[src/rtl/ram74189_scan.sv]
// ram74189_scan: synchronous DW x 2**AW RAM in the style of the 74189.
// It has an active-low chip select and an active-low write enable, and its read
// data comes out inverted. It also has a hardware zero-fill sweep and an auto-scan
// port that walks the array at a divided rate to feed the 7-segment converters.
//
// Optional build macro RAM74189_PARITY_EN adds one even-parity bit per word,
// the inj_par input and the par_err output.
//
// state | meaning
// IDLE  | CPU access and auto-scan active
// CLEAR | zero-fill sweep, one word per cycle at ptr; CPU and scan frozen

module ram74189_scan #(
  parameter int DW       = 4,
  parameter int AW       = 4,
  parameter int SCAN_DIV = 25_000_000
) (
  input  logic          clk,
  input  logic          reset,
  input  logic          cs_n,
  input  logic          we_n,
  input  logic [AW-1:0] addr,
  input  logic [DW-1:0] data_in,
  input  logic          clear,
  input  logic          scan_en,
`ifdef RAM74189_PARITY_EN
  input  logic          inj_par,
  output logic          par_err,
`endif
  output logic [DW-1:0] data_out_n,
  output logic          rd_valid,
  output logic          busy,
  output logic [AW-1:0] scan_addr,
  output logic [DW-1:0] scan_data,
  output logic          scan_tick
);

  localparam int DEPTH = 2**AW;
  localparam int DIV_W = $clog2(SCAN_DIV);
`ifdef RAM74189_PARITY_EN
  localparam int MW = DW + 1;
`else
  localparam int MW = DW;
`endif

  localparam logic [0:0] IDLE  = 1'b0;
  localparam logic [0:0] CLEAR = 1'b1;

  logic [0:0]       state;
  logic [AW-1:0]    ptr;
  logic [DIV_W-1:0] divider;
  logic [MW-1:0]    mem [DEPTH];
  logic [MW-1:0]    wr_word;

  logic in_idle;
  logic start_clear;
  logic do_wr;
  logic do_rd;
  logic scan_run;

  // A clear pulse owns its cycle: no CPU access and no scan step alongside it.
  assign in_idle     = (state == IDLE);
  assign start_clear = in_idle && clear;
  assign do_wr       = in_idle && !clear && !cs_n && !we_n;
  assign do_rd       = in_idle && !clear && !cs_n && we_n;
  assign scan_run    = in_idle && !clear && scan_en;
  assign busy        = (state == CLEAR);

`ifdef RAM74189_PARITY_EN
  assign wr_word = {(^data_in) ^ inj_par, data_in};
`else
  assign wr_word = data_in;
`endif

  // Sequencer for the clear sweep. Reset aborts the sweep and leaves the words already cleared at zero.
  always_ff @(posedge clk) begin
    if (reset) begin
      state <= IDLE;
      ptr   <= '0;
    end else begin
      case (state)
        IDLE: begin
          if (start_clear) begin
            state <= CLEAR;
            ptr   <= '0;
          end
        end
        CLEAR: begin
          ptr <= ptr + 1'b1;
          if (ptr == AW'(DEPTH - 1)) state <= IDLE;
        end
        default: state <= IDLE;
      endcase
    end
  end

  // Storage array. It is deliberately not reset, so the sweep writes '0, which also carries good parity.
  always_ff @(posedge clk) begin
    if (!reset) begin
      if (state == CLEAR) mem[ptr] <= '0;
      else if (do_wr)     mem[addr] <= wr_word;
    end
  end

  // CPU read port. A read returns the inverted word one cycle later, and data_out_n holds its value otherwise.
  always_ff @(posedge clk) begin
    if (reset) begin
      data_out_n <= '1;
      rd_valid   <= 1'b0;
`ifdef RAM74189_PARITY_EN
      par_err    <= 1'b0;
`endif
    end else begin
      rd_valid <= do_rd;
      if (do_rd) data_out_n <= ~mem[addr][DW-1:0];
`ifdef RAM74189_PARITY_EN
      par_err  <= do_rd & (^mem[addr]);
`endif
    end
  end

  // Auto-scan: the divider advances scan_addr every SCAN_DIV cycles, and scan_data follows the array on every cycle.
  always_ff @(posedge clk) begin
    if (reset) begin
      divider   <= '0;
      scan_addr <= '0;
      scan_data <= '0;
      scan_tick <= 1'b0;
    end else begin
      scan_data <= mem[scan_addr][DW-1:0];
      scan_tick <= 1'b0;
      if (scan_run) begin
        if (divider == DIV_W'(SCAN_DIV - 1)) begin
          divider   <= '0;
          scan_addr <= scan_addr + 1'b1;
          scan_tick <= 1'b1;
        end else begin
          divider <= divider + 1'b1;
        end
      end else if (in_idle && !scan_en) begin
        divider <= '0;
      end
    end
  end

endmodule

[config.mk]
export PLATFORM = ihp-sg13g2
export DESIGN_NAME = ram74189_scan
export DESIGN_NICKNAME = d
export VERILOG_FILES = /design/src/rtl/ram74189_scan.sv
export SDC_FILE = /design/constraint.sdc
export NUM_CORES = 1
export LEC_CHECK = 0
export BUFFER_PORTS_ARGS = -buffer_cell sg13g2_buf_2
export CELL_PAD_IN_SITES_DETAIL_PLACEMENT = 1
export CELL_PAD_IN_SITES_GLOBAL_PLACEMENT = 2
export CORE_MARGIN = 22
export CORE_UTILIZATION = 25
export DETAILED_ROUTE_END_ITERATION = 8
export GPL_TIMING_DRIVEN = 1
export PLACE_DENSITY_LB_ADDON = 0.12
export REMOVE_ABC_BUFFERS = 1
export SKIP_LAST_GASP = 1
export SLEW_MARGIN = 5
export SYNTH_ARGS = -nofsm -noshare
export SYNTH_HDL_FRONTEND = slang
export SYNTH_SLANG_ARGS = --single-unit
[constraint.sdc]
create_clock -name clk -period 1.3 [get_ports clk]
set_input_delay 0.13 -clock clk [delete_from_list [all_inputs] [get_ports clk]]
set_output_delay 0.13 -clock clk [all_outputs]
set_load 0.005 [all_outputs]
==> results of run 1 <==
## metrics by stage
step	utilization, %	power (W)
after floorplan	-	0.00475
after global placement	28.8	0.00492
after detailed placement	28.8	0.00493
after CTS	30.6	0.00786
after global routing	30.8	0.00802
final	30.8	0.00777
## how the worst max path moves through the flow
stage | startpoint | endpoint | slack, ns
2_1_floorplan | divider[6] | scan_addr[1] | -0.30
3_3_place_gp | divider[2] | scan_addr[1] | -0.07
3_5_place_dp | divider[9] | divider[19] | -0.06
4_1_cts | divider[14] | scan_addr[1] | -0.002
5_1_grt | divider[4] | scan_addr[1] | -0.05
6_report | divider[11] | divider[6] | 0.05
## power groups by stage
stage | Combinational, W | Sequential (W) | Clock [W]
after floorplan | 0.000176 | 0.00457 | 0
after global placement | 0.000350 | 0.00457 | 0
after detailed placement | 0.000352 | 0.00457 | 0
after CTS | 0.000353 | 0.00453 | 0.00297
after global routing | 0.000392 | 0.00453 | 0.00310
final | 0.000352 | 0.00453 | 0.00289
## layout by cell type, fill, tap and decap left out, types with 2 or more instances in the layout
cell type  Yosys  layout
and2_1        19      18
nor2_2         2       3
nor2b_1       16      15
nand2b_1       3       3
a22oi_1       16      16
or4_1          5       5
nor4_1         5       3
nand3_1       54      54
mux2_1        65      65
buf_8          3      18
and4_1         5       5
nand3b_1       6       6
a21oi_2       11      11
o21ai_1       13      13
inv_1         14      18
buf_2         22      51
nand2_1       22      22
buf_4          4       8
a21oi_1       19      19
mux4_1        36      36
xor2_1         4       4
nor3_2         3       4
nor2_1        36      35
dfrbpq_1     108     104
and3_1         3       2
dfrbpq_2       0       4
nand4_1       30      30
a21o_1         6       6
nor3_1         9       8
nor4_2         0       2
tiehi          1     108
buf_16         0      17
buf_1         36      67
or3_1          3       3
## final cells by class
class	instances	area share (%)
Clock buffer	17	5.39
Tie cell	108	5.64
Inverter	14	0.548
Sequential cell	108	38.1
Clock inverter	4	0.157
Multi-Input combinational cell	394	39.3
Timing Repair Buffer	144	10.9
## worst max-delay path, delay by kind of cell, from the launching register on
kind | cells | cell delay (ns)
compound gates | 1 | 0.12
buf+inv | 3 | 0.33
flops | 1 | 0.19
simple gates | 4 | 0.51
## sequential cells by signal, summed over array words and instances (netlist names)
name        cells
busy            1
data_out_n      4
divider        25
mem            64
ptr             4
rd_valid        1
scan_addr       4
scan_data       4
scan_tick       1
## metal layers
metal / GRT usage [%] / vias up / part of all wire, %
Metal1: - / 2557 / -
Metal2: 12.5 / 2246 / 51
Metal3: 9.61 / 17 / 48
Metal4: 0 / 0 / 0.21
Metal5: 0 / - / 0
## timing repair
action                     4_1_cts  5_1_grt
gates resized for setup          2       16
pin swaps                        3       12
setup buffers                    3        4
setup endpoints to repair       16       31
cloned                           0        0
## cell families after synthesis
kind of cell	count (synthesis)	share of synthesized area, %
AND/OR/NAND/NOR	223	18.5
flip-flops	108	46.4
multiplexers	101	22.4
buffers and inverters	79	5.84
AO/OA/AOI/OAI	65	6.14
XOR/XNOR	5	0.637
other	1	0.0637
==> results.md, run 1 <==
- Status: complete, but fails checks
- Failing checks: fanout limit
- Worst-Margin Slew: 0.376 ns
- Setup TNS: 0 ns
- Starting Density: approximately 25%
- Tot GR Track Use: 5.47%
- Ant. Diodes: 0
- Register Area: between 5000 and 6000 sq um
- Power Density: around 560 nW/um^2
- First-pass GRT wire length: 40200 um
- CTS tree: built
- Ys Warns: 1
- Clock Sinks: around 110
- Hold Crit Class: input port to register
- Die width: ~260 um
- Avg Synthesized Cell Area: ~20 sq um
- Final hold vios: 0
- Root Buffer: buf_8
- Sequential share of the synthesized area: 46.4%
- R2R cell count: 8
- Sw Share: between 10% and 20%
- Unrepaired setup endpoints after global routing: yes
- Final Instance Area: approximately 14000 sq um
- Cell Rows: 56
- Post-synthesis instance total: around 580
- Ys flop type: dfrbpq_1
- Vias in the first global route: about 5400
- Non-Filler Instances: approximately 790
- Top cell type's share of synthesized area: between 40% and 50%
- Core area: between 40000 and 50000 sq um
- Post-Place Worst Slack: -0.0563 ns
- Commonest cells in the netlist: dfrbpq_1 (108), mux2_1 (65), nand3_1 (54)
- Metal2 Wirelength: 13600 um
- Initial DRC count: 170
- Max-fanout violation count: 1
- Netlist cell types: 34
- Worst VDD drop: 33.4 mV
- WHS: 0.148 ns
- Via-per-instance ratio: between 6 and 7
- Synthesized area: between 10000 and 15000 sq um
- Footprint of the multi-input gates: around 5500 sq um
- 1st-pass router iterations: 4
- R2R Path End: divider[6]
- Clock Path Buffers: 2
- Post-route ant nets: 0
- Clk pwr share: between 30% and 40%
- Worst setup SP type: register
- Largest net degree at the start of global routing: 17
- Gp weighted congestion: 0.472
- Yosys reg bits: between 100 and 150
- Crit path top cell by count: nand4_1
- Cts bufs inserted: 17
- Crit Path Max Fanout: 6
- Clock Skews: about 0.0065 ns
- Pleak: 1950 nW
- Reg clk slew, reported paths: approximately 0.030 ns
- Crit-path slowest cell: dfrbpq_1
- Internal power: about 0.0065 W
- Filler cells: about 3200
- Layout Nets: ~800
- Psw: 0.00124 W
- Hold-fix buffers, CTS: 0
- # port buffers: 28
- # H-tree levels: 4
- Tap Cells: 0
- FF-to-FF Start: divider[11]
- Critical path arrival: approximately 1.4 ns
- GRT Residual Overflow: 0
- Hold path depth: 4
- Critical path capture point type: register
- Max-Slew Margin vs Limit: 85.0%
- Post-synth top area cell: dfrbpq_1
- WHS Endpoint: divider[8]
- Most numerous cell in the Yosys netlist: dfrbpq_1
- Worst reg-to-reg setup slack: about 0.046 ns
- HP Start: scan_en
- WL final: between 20000 and 30000 um
- CP Class: register to register
- Die Y: between 200 and 300 um
- Max Transition Viols Final: 0
- Max Freq: around 800 MHz
- Combinational share of power: 4.5%
- DR WL Metal4: about 56 um
- Post-layout minimum cycle time: 1.25 ns
- Layout area overhead: 22.1%
- DRC Markers: 0
- Metal3 wire length: between 10000 and 15000 um
- Post-DP HPWL: ~21000 um
- Via Count: slightly below 5000
- Slowest stage delay, CP: around 0.19 ns
- Setup WS post-layout: between 0.04 and 0.05 ns
- Die ar.: about 66000 sq um
- DP Area: 13000 sq um
- Reg power frac: 58.3%
- Final worst path period share: between 90% and 100%
- Synth top area cells: dfrbpq_1 (46%), mux4_1 (12%), mux2_1 (10%), nand3_1 (4.3%), nand4_1 (2.9%)
- Cell Chain, Critical Path: nand4_1 -> buf_2 -> nor3_2 -> buf_8 -> buf_1 -> nand4_1 -> a22oi_1 -> nor2_1
- Later-pin clock latency in the skew report: roughly 0.30 ns
- Initial antenna violation count: 0
- Worst path required time: about 1.5 ns
- Layout cell share with drive strength beyond 1: between 10% and 20%
- Placed Cells incl. Taps: 761
- Total of max-cap violations: 0
- Num ports: 29
- WL/cell: about 34 um
- Final setup viols: 0
Power figures use the tool's default switching activity.
==> inputs of run 2 (changes only) <==
==> constraint.sdc (replaced) <==
create_clock -name clk -period 1.3 [get_ports clk]
set_input_delay 0.39 -clock clk [delete_from_list [all_inputs] [get_ports clk]]
set_output_delay 0.39 -clock clk [all_outputs]
set_load 0.005 [all_outputs]
==> run 2 against run 1 <==
The flow still finishes with violations (fanout limit); sequential cell count unchanged; clock power about the same; register-to-register slack is essentially flat; non-clock buffer count rose by 30; clock skew rose by 0.0054 ns; combinational power grew 9.4%; sequential power barely moved; cell area is 2.8% higher; setup slack got worse by 0.019 ns; clock-buffer cell count unchanged; sequential share of layout area is 1.0 points lower; die area did not move.
==> results.md, run 2 (synthesized netlist as in run 1, its figures left out) <==
- Status: complete, but fails checks
- Failing checks: fanout limit
- Unrepaired setup endpoints after global routing: yes
- CTS tree: built
- Core area: between 40000 and 50000 sq um
- Final worst path period share: 97.9%
- Starting Density: about a quarter
- Worst setup SP type: input port
- Num ports: 29
- Total chip power: roughly 0.0078 W
- GRT Residual Overflow: 0
- Layout area overhead: 25.5%
- Initial DRC count: 184
- Layout cell share with drive strength beyond 1: around 17%
- Max reg flops: 64
- Gp weighted congestion: roughly 0.47
- Cell Rows: 56
- Clock Sinks: 108
- Cts bufs inserted: 17
- Most common cell after layout, fill and taps aside: tiehi
- Final Instance Area: approximately 14000 sq um
- Worst-Margin Slew: 0.254 ns
- Post-route ant nets: 0
- Die width: ~260 um
- Final setup viols: 0
- CP Class: input port to register
- Pleak: a little under 2000 nW
- Via-per-instance ratio: approximately 6.0
- Tap Cells: 0
- Worst path required time: between 1 and 1.5 ns
- Hold Crit Class: register to register
- Final hold vios: 0
- Power Density: roughly 540 nW/um^2
- Largest net degree at the start of global routing: 17
- Critical path capture point type: register
- Later-pin clock latency in the skew report: 0.31 ns
- Biggest register: mem
- Post-DP HPWL: 21600 um
- Tot GR Track Use: between 5 and 6%
- Post-layout minimum cycle time: around 1.3 ns
- DRC Markers: 0
- WHS: between 0.3 and 0.4 ns
- Ant. Diodes: 0
- WL final: around 27000 um
- Max Freq: between 700 and 800 MHz
- # port buffers: 28
- Root Buffer: buf_8
- DP Area: 13300 sq um
- Most frequent cells in the layout: tiehi (108), dfrbpq_1 (100), buf_1 (79)
- WL/cell: approximately 33 um
- Die Y: approximately 260 um
- Worst reg-to-reg setup slack: approximately 0.060 ns
- 1st-pass router iterations: 4
- Layout Nets: 831
- Max Transition Viols Final: 0
- Die ar.: around 66000 sq um
- # H-tree levels: 4
- Critical path arrival: 1.46 ns
- Via Count: 4899
- Clock Path Buffers: 2
- Vias in the first global route: 5570
- Filler cells: about 3200
- Max-Slew Margin vs Limit: 89.9%
- Largest registers: mem x64, divider x25
- Worst VDD drop: around 9.7 mV
- Reg clk slew, reported paths: ~0.030 ns
- Clock Skews: approximately 0.012 ns
- First-pass GRT wire length: between 40000 and 50000 um
- Max-fanout violation count: 1
- Total of max-cap violations: 0
- Initial antenna violation count: 0
- Crit Path Max Fanout: 8
==> run 2: cell count changes in the layout (fill, tap and decap cells not counted), sizes merged <==
cell,before,now
buf,161,191
==> run 2: layout make-up <==
type / count / area (sq um) / area share [%]
multi-input cells: 394 / 5470 / 38.3
clock inverters: 4 / 21.8 / 0.152
flip-flops and latches: 108 / 5310 / 37.1
tie cells: 108 / 784 / 5.48
inverters: 14 / 76.2 / 0.533
clock buffers: 17 / 749 / 5.24
repair buffers: 174 / 1900 / 13.3
==> run 2: path summary, 6_finish.rpt <==
kind | from | end | cells past startpoint
worst max register to register | divider[9] | scan_addr[1] | 6
worst min-delay path | mem[2][0] | mem[2][0] | 1
worst max-delay path | cs_n | mem[7][1] | 8
worst min register to register | mem[2][0] | mem[2][0] | 1
==> run 2: critical path, cell delays in order <==
cell	delay, ns
buf_2	0.06
nor2_1	0.16
and2_1	0.15
buf_8	0.09
buf_1	0.09
nand4_1	0.14
a21o_1	0.22
mux2_1	0.16
==> run 2: repair_timing <==
item / 4_1_cts / 5_1_grt
pin swaps: 3 / 31
endpoints found under the setup margin: 11 / 21
resized for setup: 4 / 22
hold buffers: 0 / 0
setup buffers: 3 / 4
==> run 2: metrics by stage <==
step	utilization, %	std cells	setup TNS (ns)	setup slack (ns)
2_1_floorplan	-	624	-16.09	-0.296
3_3_place_gp	29.6	791	-16.27	-0.299
3_5_place_dp	29.6	791	-15.92	-0.277
4_1_cts	31.4	815	-0.00922	-0.00922
5_1_grt	31.7	819	-0.319	-0.0621
6_report	31.7	819	0	0.0269
==> run 2: metal layers <==
| layer | routed length (um) | GRT usage (%) | up-vias |
|---|---|---|---|
| Metal5 | 0 | 0 | - |
| Metal4 | 221 | 0 | 0 |
| Metal3 | 13000 | 9.77 | 44 |
| Metal2 | 13400 | 12.7 | 2241 |
| Metal1 | - | - | 2614 |
==> run 2: power by group <==
| group | internal [W] | switching (W) | total, W |
|---|---|---|---|
| Clock | 0.00185 | 0.00101 | 0.00286 |
| Sequential | 0.00452 | 0.0000136 | 0.00453 |
| Combinational | 0.000178 | 0.000207 | 0.000385 |
